File: config.mk
export PLATFORM = ihp-sg13g2
export DESIGN_NAME = instr_sequencer
export DESIGN_NICKNAME = d
export VERILOG_FILES = /design/src/rtl/instr_seq_pkg.sv /design/src/rtl/instr_store.sv /design/src/rtl/instr_sequencer.sv
export SDC_FILE = /design/constraint.sdc
export NUM_CORES = 1
export LEC_CHECK = 0
export ABC_AREA = 1
export BUFFER_PORTS_ARGS = -buffer_cell sg13g2_buf_2
export CAP_MARGIN = 5
export CELL_PAD_IN_SITES_DETAIL_PLACEMENT = 0
export CELL_PAD_IN_SITES_GLOBAL_PLACEMENT = 1
export CORE_ASPECT_RATIO = 1.75
export CORE_MARGIN = 18
export CORE_UTILIZATION = 54
export CTS_CLUSTER_DIAMETER = 120
export CTS_CLUSTER_SIZE = 6
export DETAILED_ROUTE_END_ITERATION = 12
export PLACE_DENSITY = 0.9
export SLEW_MARGIN = 25
export SYNTH_ARGS = -nofsm -noshare
export SYNTH_HDL_FRONTEND = slang
export SYNTH_SLANG_ARGS = --single-unit
export TNS_END_PERCENT = 5
File: constraint.sdc
create_clock -name clk -period 3.5 [get_ports clk]
set_input_delay 0.175 -clock clk [delete_from_list [all_inputs] [get_ports clk]]
set_output_delay 0.175 -clock clk [all_outputs]
set_load 0.1 [all_outputs]
File: src/rtl/instr_seq_pkg.sv
// Shared types for the MkII instruction source: sequencer states, the
// instruction word type and the default NOP encoding.
package instr_seq_pkg;

    typedef logic [31:0] word_t;

    typedef enum logic [1:0] {
        IDLE,
        RUN,
        DONE
    } seq_state_t;

    localparam word_t NOP_CODE_DEFAULT = 32'h0000_0000;

endpackage

File: src/rtl/instr_store.sv
// Program memory for the instruction sequencer: one synchronous write port,
// one asynchronous read port. Contents are deliberately not reset.
module instr_store
    import instr_seq_pkg::*;
#(
    parameter int DEPTH = 16
) (
    input  logic                     clk,
    input  logic                     we,
    input  logic [$clog2(DEPTH)-1:0] waddr,
    input  word_t                    wdata,
    input  logic [$clog2(DEPTH)-1:0] raddr,
    output word_t                    rdata
);

    word_t mem [DEPTH];

    always_ff @(posedge clk) begin
        if (we) begin
            mem[waddr] <= wdata;
        end
    end

    assign rdata = mem[raddr];

endmodule

File: src/rtl/instr_sequencer.sv
// Buffers a short program loaded over valid/ready and presents each word on
// machine_code for HOLD_CYCLES cycles, optionally looping.
module instr_sequencer
    import instr_seq_pkg::*;
#(
    parameter int    DEPTH       = 16,
    parameter int    HOLD_CYCLES = 4,
    parameter word_t NOP_CODE    = NOP_CODE_DEFAULT
) (
    input  logic                     clk,
    input  logic                     reset,
    input  logic                     load_valid,
    input  logic [31:0]              load_data,
    output logic                     load_ready,
    input  logic                     clear,
    input  logic                     start,
    input  logic                     halt,
    input  logic                     loop_en,
    output logic [31:0]              machine_code,
    output logic                     instr_strobe,
    output logic [$clog2(DEPTH)-1:0] pc,
    output logic [$clog2(DEPTH):0]   count,
    output logic                     busy,
    output logic                     done
);

    localparam int AW = $clog2(DEPTH);
    localparam int HW = (HOLD_CYCLES > 1) ? $clog2(HOLD_CYCLES) : 1;
    localparam logic [HW-1:0] HOLD_LAST = HW'(HOLD_CYCLES - 1);

    seq_state_t    state_q, state_d;
    logic [AW:0]   count_q, count_d;
    logic [AW-1:0] pc_q, pc_d;
    logic [HW-1:0] hold_q, hold_d;
    word_t         mc_q, mc_d;
    logic          strobe_q, strobe_d;

    logic          we;
    logic [AW-1:0] rd_addr;
    word_t         rd_data;
    logic [AW:0]   pc_plus1;
    logic          has_next;
    logic          at_boundary;

    instr_store #(.DEPTH(DEPTH)) u_store (
        .clk   (clk),
        .we    (we),
        .waddr (count_q[AW-1:0]),
        .wdata (load_data),
        .raddr (rd_addr),
        .rdata (rd_data)
    );

    assign pc_plus1    = {1'b0, pc_q} + 1'b1;
    assign has_next    = (pc_plus1 < count_q);
    assign at_boundary = (state_q == RUN) && (hold_q == HOLD_LAST);
    // Word 0 is read for start and for loop wrap; only a forward step reads pc+1.
    assign rd_addr     = (at_boundary && has_next) ? pc_plus1[AW-1:0] : '0;

    assign load_ready  = (state_q == IDLE) && (count_q < (AW+1)'(DEPTH)) && !start && !clear;

    always_comb begin
        state_d  = state_q;
        count_d  = count_q;
        pc_d     = pc_q;
        hold_d   = hold_q;
        mc_d     = mc_q;
        strobe_d = 1'b0;
        we       = 1'b0;
        if (halt) begin
            state_d = IDLE;
            pc_d    = '0;
            hold_d  = '0;
            mc_d    = NOP_CODE;
        end else if (clear && (state_q != RUN)) begin
            state_d = IDLE;
            count_d = '0;
            pc_d    = '0;
            hold_d  = '0;
            mc_d    = NOP_CODE;
        end else begin
            case (state_q)
                IDLE, DONE: begin
                    if (start && (count_q != '0)) begin
                        state_d  = RUN;
                        pc_d     = '0;
                        hold_d   = '0;
                        mc_d     = rd_data;
                        strobe_d = 1'b1;
                    end else if (load_valid && load_ready) begin
                        we      = 1'b1;
                        count_d = count_q + 1'b1;
                    end
                end
                RUN: begin
                    if (hold_q == HOLD_LAST) begin
                        hold_d = '0;
                        if (has_next) begin
                            pc_d     = pc_plus1[AW-1:0];
                            mc_d     = rd_data;
                            strobe_d = 1'b1;
                        end else if (loop_en) begin
                            pc_d     = '0;
                            mc_d     = rd_data;
                            strobe_d = 1'b1;
                        end else begin
                            state_d = DONE;
                            mc_d    = NOP_CODE;
                        end
                    end else begin
                        hold_d = hold_q + 1'b1;
                    end
                end
                default: state_d = IDLE;
            endcase
        end
    end

    always_ff @(posedge clk or negedge reset) begin
        if (!reset) begin
            state_q  <= IDLE;
            count_q  <= '0;
            pc_q     <= '0;
            hold_q   <= '0;
            mc_q     <= NOP_CODE;
            strobe_q <= 1'b0;
        end else begin
            state_q  <= state_d;
            count_q  <= count_d;
            pc_q     <= pc_d;
            hold_q   <= hold_d;
            mc_q     <= mc_d;
            strobe_q <= strobe_d;
        end
    end

    assign machine_code = mc_q;
    assign instr_strobe = strobe_q;
    assign pc           = pc_q;
    assign count        = count_q;
    assign busy         = (state_q == RUN);
    assign done         = (state_q == DONE);

endmodule

# Word-level counts from Yosys, hierarchy flattened
# Memory sizes are Yosys's and may differ from the RTL's.
# Cells that the tools add are included.
# op_classes
add_sub_neg,3
order_cmp,2
eq_ne,10
mux,45
bitwise,1
n_reduce_logical,21
# ops
cell,n
two-way mux 32 bit,6
one-hot mux 32 bit (2 select lines),1
two-way mux 4 bit,7
two-way mux 2 bit,10
two-way mux 5 bit,4
two-way mux 1 bit,13
AND reduction 4 bit,3
logical AND 1 bit,8
"inequality test 4 x 3 -> 1 bit, second input constant",2
one-hot mux 2 bit (2 select lines),2
one-hot mux 4 bit (2 select lines),1
"adder 4 x 1 -> 5 bit, second input constant",1
"adder 5 x 1 -> 5 bit, second input constant",1
< comparator 5 bit,1
"< comparator 5 bit, second input constant",1
"inequality test 5 x 3 -> 1 bit, second input constant",1
nonzero test 5 bit,1
"== test 2 bit, second input constant",2
"inequality test 4 x 2 -> 1 bit, second input constant",1
"inequality test 4 bit, second input constant",1
nonzero test 2 bit,2
nonzero test 4 bit,1
AND reduction 3 bit,1
"adder 2 x 1 -> 2 bit, second input constant",1
9 further kinds,10
# word_totals
ff_bits,46
ram_bits,512
inputBits,39
elab_cells,89
memories,1
# memory_table
memory,words,word_bits,rd,rd_clocked_by_memory_dff,write_ports,line,source
u_store.mem,16,32,1,0,1,instr_store.sv:16,word_t mem [DEPTH];

# Depth between registers and ports, before layout
# Gate-level depths: netlist (run 1).
# depth
word_depth,12
ltp_mapped,23

# Modules after synthesis
# From an unflattened synthesis (run 1), not the netlist that was laid out.
# hier_totals
hier_cells,3297
area_unflattened_um2,53096.6
# modules_own_cells
module,instances,cells_per_inst,area_each_um2,seq_area_each_um2
instr_store,1,3031,49008.8,25082.3
instr_sequencer,1,266,4087.8,2253.5

# Least setup slack after synthesis (run 1)
# No wires, ideal clock.
# synth_timing
path_kind,register -> register
from,reg count_q[4] (netlist: count[4])
to,mem u_store.mem[10][10] in the netlist's numbering
setup_ns,0.128
arrival_ns,2.546
path_slack_ns,0.826
path_stages_with_launch,11
synth_period_minus_slack_ns,2.674
path_cell_list,dfrbpq_1 inv_1 nand3_1 nor3_1 and3_1 buf_2 buf_2 nand3_1 buf_2 buf_2 o21ai_1
# synth_via
elab_chain_cells,12
# synth_lines
item,line,source
start: declaration,instr_sequencer.sv:32,"logic [AW:0] count_q, count_d;"
start signal: assignment,instr_sequencer.sv:129,count_q <= count_d;
< comparator 5 bit,instr_sequencer.sv:60,assign load_ready = (state_q == IDLE) && (count_q < (AW+1)'(DEPTH)) && !start && !clear;
logical AND 1 bit (3 in a row),instr_sequencer.sv:60,
via load_ready,instr_sequencer.sv:14,"output logic load_ready,"
logical AND 1 bit,instr_sequencer.sv:90,end else if (load_valid && load_ready) begin
two-way mux 1 bit,instr_sequencer.sv:90,
two-way mux 1 bit,instr_sequencer.sv:84,if (start && (count_q != '0)) begin
two-way mux 1 bit,instr_sequencer.sv:82,case (state_q)
two-way mux 1 bit,instr_sequencer.sv:75,end else if (clear && (state_q != RUN)) begin
two-way mux 1 bit,instr_sequencer.sv:70,if (halt) begin
two-way mux 1 bit,instr_store.sv:19,if (we) begin
two-way mux 1 bit (not written as such),instr_store.sv:20,mem[waddr] <= wdata;
end: declaration,instr_store.sv:16,
# The timed path passes the listed nets, and every way through them passes these cells.

# Final worst setup path (run 1)
# layout_timing
from,reg pc_q[1] (netlist: pc[1])
to,reg mc_q[19] (netlist: machine_code[19])
# layout_via
elab_chain_cells,11
# layout_lines
item,line,source
start: declaration,instr_sequencer.sv:33,"logic [AW-1:0] pc_q, pc_d;"
start signal: assignment,instr_sequencer.sv:130,pc_q <= pc_d;
adder 4 x 1 -> 5 bit *,instr_sequencer.sv:54,"assign pc_plus1 = {1'b0, pc_q} + 1'b1;"
< comparator 5 bit,instr_sequencer.sv:55,assign has_next = (pc_plus1 < count_q);
logical AND 1 bit,instr_sequencer.sv:58,assign rd_addr = (at_boundary && has_next) ? pc_plus1[AW-1:0] : '0;
two-way mux 4 bit,instr_sequencer.sv:58,
memory (16 x 32 bit),-,
two-way mux 32 bit,instr_sequencer.sv:102,end else if (loop_en) begin
two-way mux 32 bit,instr_sequencer.sv:98,if (has_next) begin
two-way mux 32 bit,instr_sequencer.sv:96,if (hold_q == HOLD_LAST) begin
one-hot mux 32 bit (2 select lines) *,instr_sequencer.sv:82,
two-way mux 32 bit *,instr_sequencer.sv:75,
two-way mux 32 bit *,instr_sequencer.sv:70,
end signal: assignment,instr_sequencer.sv:132,mc_q <= mc_d;
end: declaration,instr_sequencer.sv:35,"word_t mc_q, mc_d;"
# Mark *: on every way between the ends. The rest lies on a longest branch, timed or not. The select of a mux whose other input is x is not followed.
# A chain may end at the register's enable or synchronous reset.

==> metrics.txt, run 1 <==
number of DRC markers in iteration 0 1,351; vias in the first global route 23,700; clock skew 6.89 ps; WL Metal2 63,000 um; diode count 0; aggregate global routing overflow 0; Critical Path AT 2950 ps; clock network fraction of design power 36.8%; most common cell in the netlist nand2_1; maximum buffer depth of the clock tree 3; Port Buffers 83; LEAKAGE 2.54 uW; dominant synthesized flop cell dfrbpq_1; num rows 109; area of the multi-input gates 0.0213 mm2; DIE WIDTH 272 um; #FFs+latches synth 558; Max H-tree Level 4; CP Max Fanout 8; Hold Crit Class input port to flop; CP top delay family simple AND/OR/NAND/NOR gates; wire length on Metal3 43,200 um; post-CTS resize count 0; number of max-cap violations 0; GRT Resource Usage Total 11.9%; n_taps 0; Yosys top cell area share 51.9%; Switch Pwr 3550 uW; Switching Fraction 19.2%; setup violators final 0; via-per-instance ratio 5.78; Pre-antenna DRT Iters 5; WL final 111,000 um; leading area contributor after synthesis dfrbpq_1; hpwl dp 84,300 um; combinational share of power 9.8%; Mapped Avg Cell Area 15.8 um2; minimum clock period after layout 2750 ps; vias 24,200; status finished, violations left; die footprint 0.122 mm2; Top cell by count, worst path nand2_2; worst slew pin tran 680 ps; largest cells by area after synthesis dfrbpq_1 (52%), nand2_1 (9.9%), o21ai_1 (8.9%); clk sinks 558; CTS clk-pin slew, worst paths 20 ps; Setup Crit Path Kind flop to flop; Flop pwr share 53.4%; Setup crit start kind flop; Vert. Die Dim 449 um; first-pass GRT wire length 170,000 um; max-fanout violation count 1; Unique masters post-synth 27; Critical-path top delay cell nand3_1; Core Area 0.0971 mm2; Buf/Inv on CP 5; Slew headroom 72.9%; VDD IR max 12.5 mV; CP Capture Type flop; Pins Over Slew Limit 0; WP data required 3710 ps; Layout Nets 4,218; share of cells above drive strength 1 13.3%; sequential area share after synthesis 51.9%; Hold Vio Cnt, Final 0; Boundary Pins 84; register area 0.0273 mm2; fmax 0.364 GHz; Post-Syn Instances 3,323; Max stage delay on crit path 370 ps; synthesized area 0.0526 mm2; Layout area overhead 17.3%; fillers 5,109; CTS Buf Count 110; TritonCTS clock tree done; antenna violations before repair 0; crit path cell chain nand2_2 > nor2b_2 > nand2_2 > nand2_2 > nor2_2 > o21ai_1 > nand3_1 > buf_1 > buf_1 > buf_1 > buf_1 > buf_1 > nand2b_1 > nand2_1 > nor2_1 > nor2_1 > nand2_1 > nand3_1 > nand2_2 > nand2_2 > nand2_2; antenna-violating nets left 0; Max Used Layer Metal5; total negative slack 0 ps; Design Power 18,500 uW; unrepaired setup endpoints after global routing false; failing checks fanout limit; largest net degree at the start of global routing 17; Metal4 wire len 5150 um; fin crit share 78.4%; gpl congestion 0.460; cell area power density 300 mW/mm2; wire length per cell 26.6 um; DRC viols 0; root buf cell buf_16; Synth Warn # 1; starting density of the core 54.2%; Int Power 15,000 uW; Clock Latency Late Sink 330 ps; most instantiated cells after synthesis nand2_1 (719), dfrbpq_1 (558), o21ai_1 (518), nor2_1 (303), nand2b_1 (247)
## flip-flops by register name, summed over array words and instances (netlist names)
name / count
state_q: 2
instr_strobe: 1
pc: 4
u_store.mem: 512
machine_code: 32
count: 5
hold_q: 2
## cell type report
| type | instances | area share [%] |
|---|---|---|
| repair buffers | 506 | 6.40 |
| flip-flops and latches | 558 | 44.3 |
| tie cells | 512 | 6.02 |
| inverters | 65 | 0.582 |
| multi-input cells | 2426 | 34.4 |
| clock buffers | 113 | 8.30 |
## worst reg2reg max path, delay by kind of cell (launching register included)
kind | cells | stage delay, ps
compound gates | 1 | 300
buf+inv | 5 | 870
flops | 1 | 240
simple gates | 15 | 1200
## layout by cell type, fill, tap and decap left out, types with 127 or more instances in the layout
cell type	count
o21ai_1	518
nand3_1	216
tiehi	512
nand2b_2	127
nand2_2	151
nand2_1	719
nor2_1	303
nand2b_1	247
dfrbpq_1	558
buf_1	398
## path summary, 6_finish.rpt
kind,start,end,slack (ps),cells past startpoint
setup / recovery,pc[1],machine_code[19],750,21
min in group asynchronous,reset,count[3],140,1
hold / removal,load_data[20],u_store.mem[2][20],50,3
setup reg to reg,pc[1],machine_code[19],750,21
max in group asynchronous,reset,machine_code[23],2440,4
hold reg to reg,u_store.mem[6][11],u_store.mem[6][11],280,2
## layer usage
layer	GRT usage (%)	up-vias
Metal5	0	-
Metal3	16.8	622
Metal1	-	12300
Metal4	0.413	4
Metal2	31.7	11200
## cell families after synthesis
group / synth area share [%]
simple gates: 30.3
compound gates: 10.0
flops: 51.9
buf+inv: 7.66
xor+xnor: 0.0827
other cells: 0.0138
## stage by stage
| stage | setup slack [ps] | utilization, % | hold WS [ps] | area [um2] | std cells |
|---|---|---|---|---|---|
| 2_1_floorplan | 826 | - | 266 | 56300 | 3834 |
| 3_3_place_gp | 905 | 58.3 | 274 | 56600 | 4065 |
| 3_5_place_dp | 785 | 58.3 | 279 | 56600 | 4065 |
| 4_1_cts | 738 | 63.6 | 0.0407 | 61700 | 4178 |
| 5_1_grt | 448 | 63.6 | 0.232 | 61800 | 4180 |
| 6_report | 754 | 63.6 | 45.1 | 61800 | 4180 |
## power by group through the flow
stage                     combinational (uW)  clock (uW)  sequential [uW]
final                                   1810        6810             9890
after global routing                    1990        7060             9940
after CTS                               1800        6820             9890
after detailed placement                1780           0             9950
after global placement                  1760           0             9940
after floorplan                         1210           0            10100
## timing repair
item / in CTS / in global routing
endpoints found under the setup margin: 0 / 0
endpoints found under the hold margin: 0 / 2
setup buffers: 0 / 0
hold buffers: 0 / 2
No activity file was read; power rests on OpenSTA's default activity.
==> inputs of run 2 (changes only) <==
--- a/config.mk
+++ b/config.mk
@@ -12,11 +12,11 @@
 export CELL_PAD_IN_SITES_GLOBAL_PLACEMENT = 1
 export CORE_ASPECT_RATIO = 1.75
 export CORE_MARGIN = 18
-export CORE_UTILIZATION = 54
+export CORE_UTILIZATION = 50
 export CTS_CLUSTER_DIAMETER = 120
 export CTS_CLUSTER_SIZE = 6
 export DETAILED_ROUTE_END_ITERATION = 12
-export PLACE_DENSITY = 0.9
+export PLACE_DENSITY = 0.84
 export SLEW_MARGIN = 25
 export SYNTH_ARGS = -nofsm -noshare
 export SYNTH_HDL_FRONTEND = slang
==> constraint.sdc (replaced) <==
create_clock -name clk -period 2.85 [get_ports clk]
set_input_delay 0.1425 -clock clk [delete_from_list [all_inputs] [get_ports clk]]
set_output_delay 0.1425 -clock clk [all_outputs]
set_load 0.1 [all_outputs]
==> run 2 against run 1 <==
Net effect: the run still ends with fanout limit unresolved; hold slack better by 11 ps; worst setup slack got worse by 570 ps; flip-flop and latch count stayed put; maximum frequency increased by 3.1%; count of clock-buffer cells in the layout unchanged; sequential power is 22% higher; critical path type unchanged.
==> metrics.txt, run 2 (synthesis results as in run 1) <==
fmax 0.376 GHz (was 0.364 GHz); Pre-antenna DRT Iters 4 (was 5); Core Area 0.105 mm2 (was 0.0971 mm2); Hold Crit Class input port to flop (unchanged); LEAKAGE 2.97 uW (was 2.54 uW); aggregate global routing overflow 0 (unchanged); Flop pwr share 53.3% (was 53.4%); n_taps 0 (unchanged); TritonCTS clock tree done (unchanged); max FFs per register 512 (unchanged); CP Max Fanout 8 (unchanged); VDD IR max 10.5 mV (was 12.5 mV); commonest non-fill, non-tap cell in the layout nand2_1 (unchanged); post-CTS setup buffer count 0 (unchanged); DRC viols 0 (unchanged); Switching Fraction 19.2% (about the same); Hold Vio Cnt, Final 0 (unchanged); GRT Resource Usage Total 11.3% (was 11.9%); WP data required 3070 ps (was 3710 ps); wire length per cell 27.0 um (was 26.6 um); vias in the first global route 23,400 (was 23,700); CTS Buf Count 110 (unchanged); Metal2 GRT Util 31.0% (was 31.7%); gpl congestion 0.467 (was 0.460); CTS clk-pin slew, worst paths 20 ps (about the same); Int Power 18,400 uW (was 15,000 uW); max-fanout violation count 1 (unchanged); CP Capture Type flop (unchanged); fillers 5,692 (was 5,109); largest net degree at the start of global routing 17 (unchanged); grt Metal3 use 16.0% (was 16.8%); Port Buffers 83 (unchanged); status finished, violations left (unchanged); number of DRC markers in iteration 0 1,507 (was 1,351); maximum buffer depth of the clock tree 3 (unchanged); Boundary Pins 84 (unchanged); antenna-violating nets left 0 (unchanged); diode count 0 (unchanged); root buf cell buf_16 (unchanged); dpl ws 255 ps (was 785 ps); fin cells 4,230 (was 4,180); dpl cells 4,092 (was 4,065); Setup crit start kind flop (unchanged); setup violators final 0 (unchanged); cell area power density 364 mW/mm2 (was 300 mW/mm2); Switch Pwr 4360 uW (was 3550 uW); share of cells above drive strength 1 14.2% (was 13.3%); hpwl dp 86,300 um (was 84,300 um); Clock Latency Late Sink 340 ps (was 330 ps); clk sinks 558 (unchanged); die footprint 0.131 mm2 (was 0.122 mm2); via-per-instance ratio 5.66 (was 5.78); unrepaired setup endpoints after global routing false (unchanged); antenna violations before repair 1 (was 0); worst slew pin tran 652 ps (was 680 ps); Setup Crit Path Kind flop to flop (unchanged); Critical Path AT 2880 ps (was 2950 ps); hold_buf cts 20 (was 0); Largest Register u_store.mem (unchanged); clock skew 16.4 ps (was 6.89 ps); post-CTS resize count 0 (unchanged); number of max-cap violations 0 (unchanged); WL final 114,000 um (was 111,000 um); DIE WIDTH 281 um (was 272 um); fin crit share 93.4% (was 78.4%); first-pass GRT wire length 172,000 um (was 170,000 um); starting density of the core 50.3% (was 54.2%); Layout area overhead 18.8% (was 17.3%); Pins Over Slew Limit 0 (unchanged); Max H-tree Level 4 (unchanged); most frequent cells in the layout nand2_1 (719), dfrbpq_1 (558), o21ai_1 (518) (unchanged); routing layer with the top usage in global route Metal2 (unchanged); clock network fraction of design power 36.8% (about the same); vias 23,900 (was 24,200); total negative slack 0 ps (unchanged); minimum clock period after layout 2660 ps (was 2750 ps); Slew headroom 74.0% (was 72.9%); routing usage on Metal4 0.112% (was 0.413%); failing checks fanout limit (unchanged); combinational share of power 9.9% (was 9.8%); num rows 113 (was 109); Vert. Die Dim 465 um (was 449 um); Layout Nets 4,268 (was 4,218); worst setup margin 188 ps (was 754 ps)
-- run 2: metrics by stage --
| step | power [uW] | area [um2] | hold WS (ps) | util, % |
|---|---|---|---|---|
| 5_1_grt | 23400 | 62500 | 4.56 | 59.8 |
| 3_5_place_dp | 14400 | 57000 | 278 | 54.5 |
| 3_3_place_gp | 14400 | 57000 | 274 | 54.5 |
| 4_1_cts | 22800 | 62500 | 1.27 | 59.7 |
| 6_report | 22800 | 62500 | 56.1 | 59.8 |
| 2_1_floorplan | 13900 | 56300 | 240 | - |
-- run 2: per-layer routing --
layer	share of wire, %	wire [um]
Metal2	57	65100
Metal3	39	44800
Metal4	3.9	4490
Metal5	0.033	38
-- run 2: area by class of cell --
class	instances	area [um2]	share of cell area [%]
inverters	65	359	0.574
clock buffers	113	5130	8.19
flip-flops and latches	558	27300	43.7
multi-input cells	2426	21300	34.0
repair buffers	556	4750	7.59
tie cells	512	3720	5.94
-- run 2: worst paths after layout --
kind / slack, ps / startpoint / endpoint / cells past startpoint
max: 190 / pc[1] / machine_code[7] / 18
min: 60 / load_data[2] / u_store.mem[7][2] / 3
max reg2reg: 190 / pc[1] / machine_code[7] / 18
min reg2reg: 280 / u_store.mem[0][3] / u_store.mem[0][3] / 2
max in group asynchronous: 2120 / reset / machine_code[2] / 3
min in group asynchronous: 200 / reset / machine_code[31] / 1
-- run 2: power by group through the flow --
stage	Sequential, uW	Combinational, uW	Clock, uW
final	12100	2250	8370
after detailed placement	12200	2210	0
after global placement	12200	2180	0
after CTS	12100	2250	8400
after global routing	12200	2490	8700
after floorplan	12400	1490	0
-- run 2: worst max-delay path, cell delays in order (launching register included) --
cell      delay [ps]
dfrbpq_1         240
nand2_2           90
nor2b_2           70
nand2_2           70
nand2_2           60
nor2_2            30
o21ai_1          290
nand3_1          420
nor2_2           360
buf_8            190
buf_8            100
buf_1            160
nand2b_2          70
nand3_1           50
nand2_1           90
nand3_1           60
nand2_2          100
nand2_2           50
nand2_2           40
